$ cat src/rtl/uart_tx_arbiter_if.sv
// uart_tx_arbiter_if: requester and UART-transmitter signal bundle for uart_tx_arbiter.
//   req       requester -> arbiter  per-requester request, held until own gnt bit seen
//   req_data  requester -> arbiter  byte of requester i at [i*DATA_W +: DATA_W]
//   gnt       arbiter -> requester  one-hot pulse, byte captured
//   done      arbiter -> requester  one-hot pulse, byte transmitted
//   err       arbiter -> requester  one-hot pulse, transfer aborted by watchdog
//   tx_start  arbiter -> UART       one-cycle start pulse
//   tx_data   arbiter -> UART       byte to send
//   tx_done   UART -> arbiter       transmit-complete pulse
//   busy      arbiter -> observer   high while a transfer is in flight
interface uart_tx_arbiter_if #(
   parameter int NUM_REQ = 4,
   parameter int DATA_W  = 8
);
   logic [NUM_REQ-1:0]        req;
   logic [NUM_REQ*DATA_W-1:0] req_data;
   logic [NUM_REQ-1:0]        gnt;
   logic [NUM_REQ-1:0]        done;
   logic [NUM_REQ-1:0]        err;
   logic                      tx_start;
   logic [DATA_W-1:0]         tx_data;
   logic                      tx_done;
   logic                      busy;
   modport slave  (input req, req_data, tx_done, output gnt, done, err, tx_start, tx_data, busy);
   modport master (output req, req_data, tx_done, input gnt, done, err, tx_start, tx_data, busy);
endinterface

$ cat src/rtl/uart_tx_arbiter.sv
// uart_tx_arbiter: round-robin sharing of one UART transmitter among NUM_REQ byte producers.
//   clk  system clock, rising edge
//   rst  synchronous active-high reset
//   bus  uart_tx_arbiter_if slave modport (requester handshake and UART tx_start/tx_data/tx_done)
module uart_tx_arbiter #(
   parameter int NUM_REQ     = 4,
   parameter int DATA_W      = 8,
   parameter int TIMEOUT_CYC = 16384
) (
   input logic              clk,
   input logic              rst,
   uart_tx_arbiter_if.slave bus
);
   localparam int IDX_W = $clog2(NUM_REQ);
   localparam int WD_W  = (TIMEOUT_CYC > 0) ? $clog2(TIMEOUT_CYC + 1) : 1;
   localparam logic [WD_W-1:0] WD_MAX = WD_W'((TIMEOUT_CYC > 0) ? TIMEOUT_CYC - 1 : 0);
   typedef enum logic [1:0] {IDLE, ISSUE, WAIT} state_t;
   state_t             state_q, state_d;
   logic [IDX_W-1:0]   cur_q, cur_d, last_q, last_d, pick, cand;
   logic [WD_W-1:0]    wd_q, wd_d;
   logic [NUM_REQ-1:0] gnt_q, gnt_d, done_q, done_d, err_q, err_d;
   logic               tx_start_q, tx_start_d, busy_q, busy_d, found;
   logic [DATA_W-1:0]  tx_data_q, tx_data_d;
   assign bus.gnt      = gnt_q;
   assign bus.done     = done_q;
   assign bus.err      = err_q;
   assign bus.tx_start = tx_start_q;
   assign bus.tx_data  = tx_data_q;
   assign bus.busy     = busy_q;
   // Scan starts just after the last served requester and wraps, so a
   // requester that keeps its req high after completion yields to the others.
   always_comb begin
      found = 1'b0;
      pick  = last_q;
      cand  = last_q;
      for (int k = 1; k <= NUM_REQ; k++) begin
         cand = IDX_W'((int'(last_q) + k) % NUM_REQ);
         if (!found && bus.req[cand]) begin
            found = 1'b1;
            pick  = cand;
         end
      end
   end
   always_comb begin
      state_d    = state_q;
      cur_d      = cur_q;
      last_d     = last_q;
      wd_d       = wd_q;
      tx_data_d  = tx_data_q;
      gnt_d      = '0;
      done_d     = '0;
      err_d      = '0;
      tx_start_d = 1'b0;
      busy_d     = 1'b0;
      case (state_q)
         IDLE: if (found) begin
            state_d    = ISSUE;
            cur_d      = pick;
            tx_data_d  = bus.req_data[int'(pick)*DATA_W +: DATA_W];
            gnt_d      = NUM_REQ'(1) << pick;
            tx_start_d = 1'b1;
            busy_d     = 1'b1;
         end
         ISSUE: begin
            state_d = WAIT;
            wd_d    = '0;
            busy_d  = 1'b1;
         end
         WAIT: begin
            busy_d = 1'b1;
            wd_d   = (wd_q == {WD_W{1'b1}}) ? wd_q : wd_q + WD_W'(1);
            // tx_done is checked first so it wins over a coincident timeout.
            if (bus.tx_done) begin
               state_d = IDLE;
               done_d  = NUM_REQ'(1) << cur_q;
               last_d  = cur_q;
               busy_d  = 1'b0;
               wd_d    = '0;
            end else if (TIMEOUT_CYC != 0 && wd_q == WD_MAX) begin
               state_d = IDLE;
               err_d   = NUM_REQ'(1) << cur_q;
               last_d  = cur_q;
               busy_d  = 1'b0;
               wd_d    = '0;
            end
         end
         default: state_d = IDLE;
      endcase
   end
   always_ff @(posedge clk) begin
      if (rst) begin
         state_q    <= IDLE;
         cur_q      <= '0;
         last_q     <= IDX_W'(NUM_REQ - 1);
         wd_q       <= '0;
         tx_data_q  <= '0;
         gnt_q      <= '0;
         done_q     <= '0;
         err_q      <= '0;
         tx_start_q <= 1'b0;
         busy_q     <= 1'b0;
      end else begin
         state_q    <= state_d;
         cur_q      <= cur_d;
         last_q     <= last_d;
         wd_q       <= wd_d;
         tx_data_q  <= tx_data_d;
         gnt_q      <= gnt_d;
         done_q     <= done_d;
         err_q      <= err_d;
         tx_start_q <= tx_start_d;
         busy_q     <= busy_d;
      end
   end
endmodule
$ cat src/flat_wrapper.sv
// flat-port wrapper written by rule: the top's interface ports become plain ports
module uart_tx_arbiter_flat 
#(
   parameter int NUM_REQ     = 4,
   parameter int DATA_W      = 8,
   parameter int TIMEOUT_CYC = 16384
)
  (clk, rst, bus_req, bus_req_data, bus_tx_done, bus_gnt, bus_done, bus_err, bus_tx_start, bus_tx_data, bus_busy);
  uart_tx_arbiter_if #(.NUM_REQ(NUM_REQ), .DATA_W(DATA_W)) bus_i ();
  input logic clk;
  input logic rst;
  input wire logic [$bits(bus_i.req)-1:0] bus_req;
  input wire logic [$bits(bus_i.req_data)-1:0] bus_req_data;
  input wire logic [$bits(bus_i.tx_done)-1:0] bus_tx_done;
  output wire logic [$bits(bus_i.gnt)-1:0] bus_gnt;
  output wire logic [$bits(bus_i.done)-1:0] bus_done;
  output wire logic [$bits(bus_i.err)-1:0] bus_err;
  output wire logic [$bits(bus_i.tx_start)-1:0] bus_tx_start;
  output wire logic [$bits(bus_i.tx_data)-1:0] bus_tx_data;
  output wire logic [$bits(bus_i.busy)-1:0] bus_busy;
  assign bus_i.req = bus_req;
  assign bus_i.req_data = bus_req_data;
  assign bus_i.tx_done = bus_tx_done;
  assign bus_gnt = bus_i.gnt;
  assign bus_done = bus_i.done;
  assign bus_err = bus_i.err;
  assign bus_tx_start = bus_i.tx_start;
  assign bus_tx_data = bus_i.tx_data;
  assign bus_busy = bus_i.busy;
  uart_tx_arbiter #(.NUM_REQ(NUM_REQ), .DATA_W(DATA_W), .TIMEOUT_CYC(TIMEOUT_CYC)) u_core (.clk(clk), .rst(rst), .bus(bus_i));
endmodule
$ cat config.mk
export PLATFORM = asap7
export DESIGN_NAME = uart_tx_arbiter_flat
export DESIGN_NICKNAME = d
export VERILOG_FILES = /design/src/rtl/uart_tx_arbiter_if.sv /design/src/rtl/uart_tx_arbiter.sv /design/src/flat_wrapper.sv
export SDC_FILE = /design/constraint.sdc
export NUM_CORES = 1
export LEC_CHECK = 0
export ABC_AREA = 0
export BUFFER_PORTS_ARGS = -buffer_cell BUFx2_ASAP7_75t_R
export CELL_PAD_IN_SITES_DETAIL_PLACEMENT = 1
export CELL_PAD_IN_SITES_GLOBAL_PLACEMENT = 2
export CORE_MARGIN = 1.5
export CORE_UTILIZATION = 31
export CORNER = BC
export DETAILED_ROUTE_END_ITERATION = 12
export MAX_ROUTING_LAYER = M5
export PLACE_DENSITY = 0.84
export SYNTH_ARGS = -nofsm -noshare
export SYNTH_HDL_FRONTEND = slang
export SYNTH_SLANG_ARGS = --single-unit
$ cat constraint.sdc
# times in ps, capacitances in fF
create_clock -name clk -period 228 [get_ports clk]
set_input_delay 11.4 -clock clk [delete_from_list [all_inputs] [get_ports clk]]
set_output_delay 11.4 -clock clk [all_outputs]
set_load 0.5 [all_outputs]
==> metrics.md, run 1 <==
| Metric | Value |
|---|---|
| Xor and xnor area share after synthesis | 1.95% |
| Final wirelength | 706 um |
| Critical path's slowest cell | OR5x1 |
| Relative slew slack | 73.0% |
| Pwr dens | 16600 nW/um2 |
| Reg2Reg Depth | 6 |
| Crit path cell chain | OR5x1 > OR5x1 > OA21x2 > AOI21x1 > BUFx6f > AND3x4 |
| Cell Count, Final, Fillers Out | 408 |
| Post-route cell area | 41.6 um2 |
| Post-synthesis adder-cell area fraction | 0% |
| Maximum fanout along the worst path | 9 |
| DRC viols | 0 |
| Synth top area cells | DFFHQNx1, AND2x2, AO22x1 |
| Vias | 2500 |
| Post-synthesis sequential area ratio | 38.0% |
| Most frequent cell after synthesis | DFFHQNx1 |
| Initial DRC count | 57 |
| Layout area overhead | 26.3% |
| CTS Buf Count | 5 |
| Worst setup endpoint | u_core.wd_q[5] |
| Post-Syn Area | 33.0 um2 |
| Synth Register Bits | 43 |
| Period utilization | 96.3% |
| Placement Cell Area | 39.6 um2 |
| Vias in the first global route | 2472 |
| Clk root buf | BUFx2 |
| Die width | 13.3 um |
| Nets@finish | 372 |
| Vias per Instance | 6.13 |
| Post-synthesis compound-gate area fraction | 23.9% |
| Final Max Slew Viols | 0 |
| Pwr Total | 0.690 mW |
| Top-area cell type share of the netlist area | 38.0% |
| Die Y | 13.3 um |
| Worst Tran Pin Value | 86.5 ps |
| Largest family of logic cells by synthesized area | simple AND/OR/NAND/NOR gates |
| Post-synthesis simple-gate area fraction | 27.2% |
| Diodes inserted | 0 |
| Initial Utilization | 32.2% |
| Full die area | 177 um2 |
| Hold Fails Final Rpt | 0 |
| Synth Instances | 254 |
| Filler cells | 670 |
| P_leak | 25.5 nW |
| Worst vdd ir | 3.82 mV |
| CP max stage delay | 46 ps |
| CTS max path bufs | 2 |
| Register area | 12.5 um2 |
| Crit path arrival time | 252 ps |
| Launch point of the worst reg-to-reg path | u_core.wd_q[9] |
| H-tree depth | 2 |
| Avg WL per Cell | 1.73 um |
| TNS Setup | 0 ps |
| CORE AREA | 102 um2 |
| Fraction of registers with async set/reset | 0% |
| Worst skew pair latency | 41 ps |
| CTS tree | built |
| GRT overflow | 0 |
| Gpl congestion | 0.546 |
| Maxcap violations | 0 |
| Port bufs | 60 |
| Clock tree sinks | 43 |
| GRT Util Overall | 6.25% |
| CTS clock-pin slew for the worst setup and hold paths | 30 ps |
| Final min period | 220 ps |
| Syn_nets | 293 |
| Final setup viols | 0 |
| Syn avg cell area | 0.130 um2 |
| RSZ-0062 raised after global routing | false |
| Min-delay worst type | input port to flop |
| Required @ worst endpoint | 260 ps |
| Crit path launch | u_core.wd_q[9] |
| Worst r2r dst | u_core.wd_q[5] |
| Detailed Place HPWL | 556 um |
| Largest net degree at the start of global routing | 20 |
| # rows | 37 |
| GRT M4 Usage | 1.35% |
| Drt first pass iters | 4 |
| M3 Use GR | 8.75% |
| Register-to-register setup slack | 8 ps |
| Area of the multi-input gates | 17.5 um2 |
| Critical path class | flop to flop |
| Cell variety after synth | 29 |
| Post-synth top area cell | DFFHQNx1 |
| Status | finished clean |
| I/O pin total | 61 |
| Commonest cells post-synth | DFFHQNx1, INVx1, AND2x2 |
| Clock skew | 3.67 ps |
| Synth warn | 1 |
| FMAX | 4550 MHz |
| Post-CTS Resized | 0 |
| Worst Setup Start Kind | flop |
| Share of cells above drive strength 1 | 46.1% |
| First-pass GRT wire length | 1.13 mm |
| Layer with the highest usage | M2 |
| Post-route ant nets | 0 |
| Placed insts | 388 |
| Worst Setup End Kind | flop |
| CP most frequent cell | OR5x1 |
| Dominant synthesized flop cell | DFFHQNx1 |
| M2 GRT Util | 10.8% |
-- worst max-delay path: cells and delay by family, from the launching register on --
family / cells / cell delay, ps
DFF: 1 / 42
and+or+nand+nor: 3 / 107
buffers and inverters: 1 / 19
AOI/OAI and AO/OA: 2 / 42
-- kinds of logic (layout without fill, tap and decap cells) --
| kind of cell | count (synthesis) | in the layout |
|---|---|---|
| simple gates | 92 | 92 |
| buf+inv | 53 | 133 |
| flops | 43 | 43 |
| xor+xnor | 4 | 4 |
| compound gates | 62 | 62 |
-- worst min path at each step --
stage / from / slack, ps / endpoint / depth (start not counted)
CTS: bus_req_data[11] / 0.7 / u_core.bus.tx_data[3] / 3
floorplan: rst / 23 / u_core.state_q[1] / 2
global placement: rst / 45 / u_core.state_q[1] / 2
global route: bus_req_data[27] / 0.2 / u_core.bus.tx_data[3] / 3
finish: bus_req_data[28] / 2 / u_core.bus.tx_data[4] / 3
detailed placement: rst / 44 / u_core.state_q[1] / 2
-- placed cells by master, fill, tap and decap left out, types with 2 or more instances in the layout --
master	Yosys	routed
OA21x2	5	5
NOR2x1	13	13
AND3x4	4	4
BUFx3	1	17
AOI21x1	2	2
XOR2x2	2	2
OAI21x1	16	16
NOR3x1	2	2
INVx1	37	37
AND4x1	4	4
OR3x1	7	7
OR2x2	3	3
AND3x1	13	13
XNOR2x2	2	2
DFFHQNx1	43	43
OA211x2	8	8
OR4x1	4	4
AO22x1	17	17
NAND2x1	11	11
AO222x2	8	8
AND2x2	26	26
AO21x1	3	3
BUFx2	13	76
OR5x1	4	4
-- cell type report --
type                            count  area share (%)
Inverter                           37            3.89
Tap cell                           74            5.18
Sequential cell                    43            30.1
Timing Repair Buffer               88            16.2
Clock buffer                        8            2.66
Multi-Input combinational cell    158            42.0
-- power breakdown --
| group | internal [mW] | switching, mW | total, mW |
|---|---|---|---|
| Sequential | 0.308 | 0.0169 | 0.325 |
| Combinational | 0.0789 | 0.0681 | 0.147 |
| Clock | 0.123 | 0.0943 | 0.218 |
| Total | 0.510 | 0.179 | 0.690 |
-- metal layers --
| layer | wire (um) | up-vias |
|---|---|---|
| M7 | 0 | - |
| M6 | 0 | 0 |
| M5 | 61 | 0 |
| M4 | 34 | 49 |
| M3 | 305 | 104 |
| M2 | 304 | 1311 |
| M1 | - | 1036 |
-- stage by stage --
step                      hold slack, ps  util (%)  setup slack, ps
after floorplan                     23.0         -            -2.09
after global placement              44.8      38.6            -7.29
after detailed placement            44.2      38.6            -9.99
after CTS                          0.712      40.4             5.33
after global routing               0.212      40.6            0.793
final                               1.73      40.6             8.33
-- timing repair --
action,in CTS,in global routing
setup buffers,2,0
setup endpoints to repair,11,8
pin swaps,1,1
endpoints found under the hold margin,8,3
hold buffers,7,3
-- registers in the layout (all words and copies together), names as in the netlist --
name                 flops
u_core.bus.done          4
u_core.wd_q             15
u_core.bus.err           4
u_core.bus.busy          1
u_core.bus.tx_start      1
u_core.state_q           2
u_core.bus.tx_data       8
u_core.last_q            2
u_core.cur_q             2
u_core.bus.gnt           4
No activity file was read; power rests on OpenSTA's default activity.
==> run 2: changes to the inputs <==
--- a/config.mk
+++ b/config.mk
@@ -13,6 +13,7 @@
 export CORE_UTILIZATION = 31
 export CORNER = BC
 export DETAILED_ROUTE_END_ITERATION = 12
+export HOLD_SLACK_MARGIN = 2.0
 export MAX_ROUTING_LAYER = M5
 export PLACE_DENSITY = 0.84
 export SYNTH_ARGS = -nofsm -noshare
==> constraint.sdc (replaced) <==
# times in ps, capacitances in fF
create_clock -name clk -period 200 [get_ports clk]
set_input_delay 10 -clock clk [delete_from_list [all_inputs] [get_ports clk]]
set_output_delay 10 -clock clk [all_outputs]
set_load 0.5 [all_outputs]
==> metrics.md, run 2 (same netlist as run 1, synthesis figures left out) <==
| Metric | Value |
|---|---|
| Status | finished with violations |
| Failing checks | setup timing |
| Hold Fails Final Rpt | 0 |
| M3 Use GR | 10.1% |
| GRT overflow | 0 |
| Setup ws final | -1.90 ps |
| Clock tree sinks | 43 |
| # rows | 37 |
| Placed insts | 409 |
| Critical path's slowest cell | DFFHQNx1 |
| First-pass GRT wire length | 1.18 mm |
| CP most frequent cell | OR5x1 |
| FMAX | 4950 MHz |
| CORE AREA | 102 um2 |
| Power share of the clock group | 29.0% |
| Clock skew | 4.52 ps |
| DRC viols | 0 |
| RSZ-0062 raised after global routing | true |
| TNS Setup | -9.65 ps |
| Critical path class | flop to flop |
| Vias per Instance | 6.05 |
| CTS tree | built |
| Maximum fanout along the worst path | 5 |
| Relative slew slack | 82.7% |
| Worst Setup End Kind | flop |
| Switching share of total power | 28.2% |
| Pwr dens | 17700 nW/um2 |
| I/O pin total | 61 |
| Worst Tran Pin Value | 55.4 ps |
| Utilization after layout | 44.0% |
| Initial Utilization | 32.2% |
| Post-route ant nets | 0 |
| Nets@finish | 412 |
| CP max stage delay | 43 ps |
| Most common cell after layout, fill and taps aside | BUFx2 |
| Largest net degree at the start of global routing | 19 |
| Register-to-register setup slack | -2 ps |
| Worst Setup Start Kind | flop |
| Most flops, register | u_core.wd_q |
| Clk root buf | BUFx2 |
| Share of cells above drive strength 1 | 51.9% |
| Min-delay worst type | input port to flop |
| Port bufs | 60 |
| Final Max Slew Viols | 0 |
| CTS max path bufs | 2 |
| Period utilization | 101% |
| Required @ worst endpoint | 241 ps |
| Worst skew pair latency | 42 ps |
| Crit path cell chain | OR5x1 > OR5x1 > BUFx3 > OAI21x1 > AOI21x1 > BUFx6f > OA211x2 |
| Drt first pass iters | 2 |
| Gpl congestion | 0.552 |
| H-tree depth | 2 |
| Final setup viols | 7 |
| Vias in the first global route | 2659 |
| Die Y | 13.3 um |
| Full die area | 177 um2 |
| Most frequent cells in the layout | BUFx2, BUFx3, DFFHQNx1 |
| Initial DRC count | 69 |
| Worst vdd ir | 5.37 mV |
| Layer with the highest usage | M2 |
| Avg WL per Cell | 1.70 um |
| Final min period | 202 ps |
| Final wirelength | 763 um |
| Comb pwr share | 24.6% |
| Maxcap violations | 0 |
| Die width | 13.3 um |
| CTS clock-pin slew for the worst setup and hold paths | 32 ps |
| P_leak | 29.9 nW |
| Cell Count, Final, Fillers Out | 448 |
| Layout area overhead | 36.8% |
| GRT M4 Usage | 1.57% |
| Reg2Reg Depth | 7 |
| M2 GRT Util | 10.5% |
| Flop pwr share | 46.4% |
| GRT Util Overall | 6.49% |
| Vias | 2712 |
| Number of flip-flops in the largest register | 15 |
| Filler cells | 677 |
| Crit path arrival time | 243 ps |
| Internal power of the cells | 0.572 mW |
| Worst hold stages | 4 |
| Detailed Place HPWL | 581 um |
| CTS Buf Count | 5 |
| Diodes inserted | 0 |
| Net Switching | 0.224 mW |
==> run 2: path summary, 6_finish.rpt <==
check | endpoint | from
worst max-delay path | u_core.wd_q[11] | u_core.wd_q[1]
worst min-delay path | u_core.bus.tx_start | rst
worst max register to register | u_core.wd_q[11] | u_core.wd_q[1]
worst min register to register | u_core.wd_q[14] | u_core.wd_q[14]
==> run 2: critical path: cells and delay by family (launching register included) <==
| kind | cells | cell delay, ps |
|---|---|---|
| buf+inv | 2 | 34 |
| compound gates | 3 | 50 |
| simple gates | 2 | 74 |
| flops | 1 | 43 |
==> run 2: final cells by class <==
type	instances	area, um2	share of cell area, %
repair buffers	127	10.1	22.4
well taps	74	2.16	4.79
flip-flops and latches	43	12.5	27.8
clock inverters	2	0.204	0.453
inverters	37	1.62	3.59
multi-input cells	159	17.6	39.1
clock buffers	6	0.802	1.78
==> run 2: timing repair <==
item                                    4_1_cts  5_1_grt
pin swaps                                     6        6
endpoints found under the setup margin       12       23
cloned                                        1        1
gates resized for setup                       0        0
hold endpoints to repair                     18        0
hold buffers                                 19        0
setup buffers                                 4        7
==> run 2: power by group through the flow <==
stage | logic [mW] | registers (mW) | clock network, mW
2_1_floorplan | 0.129 | 0.373 | 0
3_3_place_gp | 0.176 | 0.382 | 0
3_5_place_dp | 0.177 | 0.383 | 0
4_1_cts | 0.192 | 0.370 | 0.235
5_1_grt | 0.207 | 0.372 | 0.243
6_report | 0.196 | 0.370 | 0.231
==> run 2: stage by stage <==
stage / hold slack, ps / worst slack (ps) / power (mW) / cell area [um2]
floorplan: 21.6 / -30.0 / 0.502 / 33.0
global placement: 41.7 / -2.87 / 0.559 / 41.5
detailed placement: 41.6 / -5.08 / 0.560 / 41.5
CTS: 6.83 / -1.96 / 0.797 / 44.4
global route: 8.83 / -10.5 / 0.822 / 45.1
finish: 7.62 / -1.90 / 0.797 / 45.1
==> run 2: per-layer routing <==
layer / vias to the layer above / wire (um) / share of wire [%]
M5: 0 / 41 / 5.4
M6: 0 / 0 / 0
M3: 102 / 369 / 48
M2: 1442 / 309 / 40
M7: - / 0 / 0
M1: 1120 / - / -
M4: 48 / 43 / 5.6
==> run 3: changes to the inputs <==
--- a/config.mk
+++ b/config.mk
@@ -10,12 +10,13 @@
 export CELL_PAD_IN_SITES_DETAIL_PLACEMENT = 1
 export CELL_PAD_IN_SITES_GLOBAL_PLACEMENT = 2
 export CORE_MARGIN = 1.5
-export CORE_UTILIZATION = 31
+export CORE_UTILIZATION = 32
 export CORNER = BC
+export CTS_BUF_LIST = BUFx4_ASAP7_75t_R BUFx8_ASAP7_75t_R
 export DETAILED_ROUTE_END_ITERATION = 12
 export HOLD_SLACK_MARGIN = 2.0
 export MAX_ROUTING_LAYER = M5
-export PLACE_DENSITY = 0.84
+export PLACE_DENSITY = 0.86
 export SYNTH_ARGS = -nofsm -noshare
 export SYNTH_HDL_FRONTEND = slang
 export SYNTH_SLANG_ARGS = --single-unit
==> metrics.md, run 3 (same netlist as run 1, synthesis figures left out) <==
| Metric | Value |
|---|---|
| Period utilization | 102% |
| RSZ-0062 raised after global routing | true |
| Layer with the highest usage | M2 |
| Share of cells above drive strength 1 | 51.2% |
| Diodes inserted | 0 |
| Crit path launch | u_core.wd_q[6] |
| P_leak | 28.5 nW |
| Setup WS pre-CTS | -3.97 ps |
| # rows | 37 |
| Failing checks | setup timing |
| Maximum fanout along the worst path | 5 |
| Detailed Place HPWL | 586 um |
| Worst skew pair latency | 43 ps |
| Die Y | 13.1 um |
| Number of flip-flops in the largest register | 15 |
| Reg2Reg Depth | 7 |
| Switching share of total power | 29.9% |
| Final min period | 203 ps |
| Status | finished with violations |
| Final setup viols | 10 |
| I/O pin total | 61 |
| Power share of the clock group | 26.0% |
| Register-to-register setup slack | -3 ps |
| GRT overflow | 0 |
| Required @ worst endpoint | 242 ps |
| CORE AREA | 101 um2 |
| Crit path arrival time | 246 ps |
| Worst vdd ir | 5.07 mV |
| Worst Tran Pin Value | 74.5 ps |
| Comb pwr share | 24.6% |
| Drt first pass iters | 2 |
| CTS tree | built |
| Setup ws final | -3.19 ps |
| CTS clock-pin slew for the worst setup and hold paths | 20 ps |
| Layout area overhead | 33.7% |
| Vias | 2697 |
| Worst setup endpoint | u_core.wd_q[10] |
| Gpl congestion | 0.560 |
| Min-delay worst type | input port to flop |
| H-tree depth | 2 |
| Hold Fails Final Rpt | 0 |
| Placement Cell Area | 41.4 um2 |
| Flop pwr share | 49.3% |
| Clock tree sinks | 43 |
| FMAX | 4920 MHz |
| Post-route cell area | 44.1 um2 |
| Clock skew | 2.56 ps |
| Post-route ant nets | 0 |
| Worst r2r dst | u_core.wd_q[10] |
| GRT Util Overall | 6.89% |
| M3 Use GR | 10.3% |
| M2 GRT Util | 11.3% |
| Port bufs | 60 |
| Worst Setup Start Kind | flop |
| Vias in the first global route | 2589 |
| Final wirelength | 762 um |
| Placed insts | 408 |
| Net Switching | 0.224 mW |
| Most frequent cells in the layout | BUFx2, DFFHQNx1, BUFx3 |
| Final Max Slew Viols | 0 |
| First-pass GRT wire length | 1.22 mm |
| Filler cells | 674 |
| Launch point of the worst reg-to-reg path | u_core.wd_q[6] |
| Maxcap violations | 0 |
| Internal power of the cells | 0.525 mW |
| Initial Utilization | 32.7% |
| Clk root buf | BUFx4 |
| Cell Count, Final, Fillers Out | 441 |
| Full die area | 173 um2 |
| Worst Setup End Kind | flop |
| Critical path class | flop to flop |
| CTS max path bufs | 2 |
| Most flops, register | u_core.wd_q |
| Pwr dens | 17000 nW/um2 |
| GRT M4 Usage | 1.67% |
| Vias per Instance | 6.12 |
| Die width | 13.1 um |
| Nets@finish | 405 |
| CTS Buf Count | 5 |
| TNS Setup | -19.6 ps |
| Initial DRC count | 27 |
| Largest net degree at the start of global routing | 20 |
| Post-CTS Resized | 0 |
| Avg WL per Cell | 1.73 um |
| Relative slew slack | 76.7% |
| DRC viols | 0 |
| Most common cell after layout, fill and taps aside | BUFx2 |
run 3: changes by cell type in the layout (fill, tap and decap cells not counted):
cell     before  now
INVx4         0    2
BUFx4         0    5
AO221x1       1    0
INVx5         2    0
BUFx2        85   82
BUFx6f        3    1
BUFx3        44   38
BUFx24        1    0
INVx6         0    1
run 3: repair_timing:
action,in CTS,in global routing
endpoints found under the hold margin,16,0
hold buffers,21,0
endpoints found under the setup margin,8,12
pin swaps,1,5
gates cloned,0,1
setup buffers,1,2
run 3: power groups by stage:
stage | sequential (mW) | clock (mW) | combinational, mW
after detailed placement | 0.382 | 0 | 0.175
final | 0.369 | 0.195 | 0.184
after CTS | 0.370 | 0.196 | 0.184
after global routing | 0.371 | 0.207 | 0.194
after global placement | 0.382 | 0 | 0.173
after floorplan | 0.373 | 0 | 0.129
run 3: how the worst min path moves through the flow:
stage	endpoint	startpoint	cells past startpoint	slack, ps
5_1_grt	u_core.wd_q[4]	rst	4	5
3_3_place_gp	u_core.state_q[1]	rst	2	34
6_report	u_core.wd_q[4]	rst	4	4
3_5_place_dp	u_core.state_q[1]	rst	2	35
4_1_cts	u_core.wd_q[4]	rst	4	2
2_1_floorplan	u_core.state_q[1]	rst	2	22
run 3: per-layer routing:
layer  share of wire [%]  vias to the layer above  wire length [um]
M6                     0                        0                 0
M3                    47                      114               357
M7                     0                        -                 0
M2                    41                     1430               312
M1                     -                     1102                 -
M5                   6.3                        0                48
M4                   5.6                       51                43
run 3: final cells by class:
class | count | area, um2 | area share, %
Multi-Input combinational cell | 158 | 17.5 | 39.7
Clock buffer | 5 | 0.510 | 1.16
Sequential cell | 43 | 12.5 | 28.5
Clock inverter | 3 | 0.292 | 0.662
Inverter | 37 | 1.62 | 3.67
Tap cell | 74 | 2.16 | 4.90
Timing Repair Buffer | 121 | 9.45 | 21.4
run 3: critical path: stages, from the launching register on:
cell	delay, ps
DFFHQNx1	41
OR5x1	37
OR5x1	38
BUFx3	18
OAI21x1	12
AOI21x1	13
BUFx6f	16
OA211x2	26
run 3: per-stage QoR:
stage	hold slack, ps	power [mW]	utilization, %
after global routing	5.50	0.772	43.7
after global placement	34.1	0.555	41.0
after detailed placement	34.6	0.557	41.0
after CTS	2.03	0.750	43.4
after floorplan	21.6	0.502	-
final	4.43	0.748	43.7
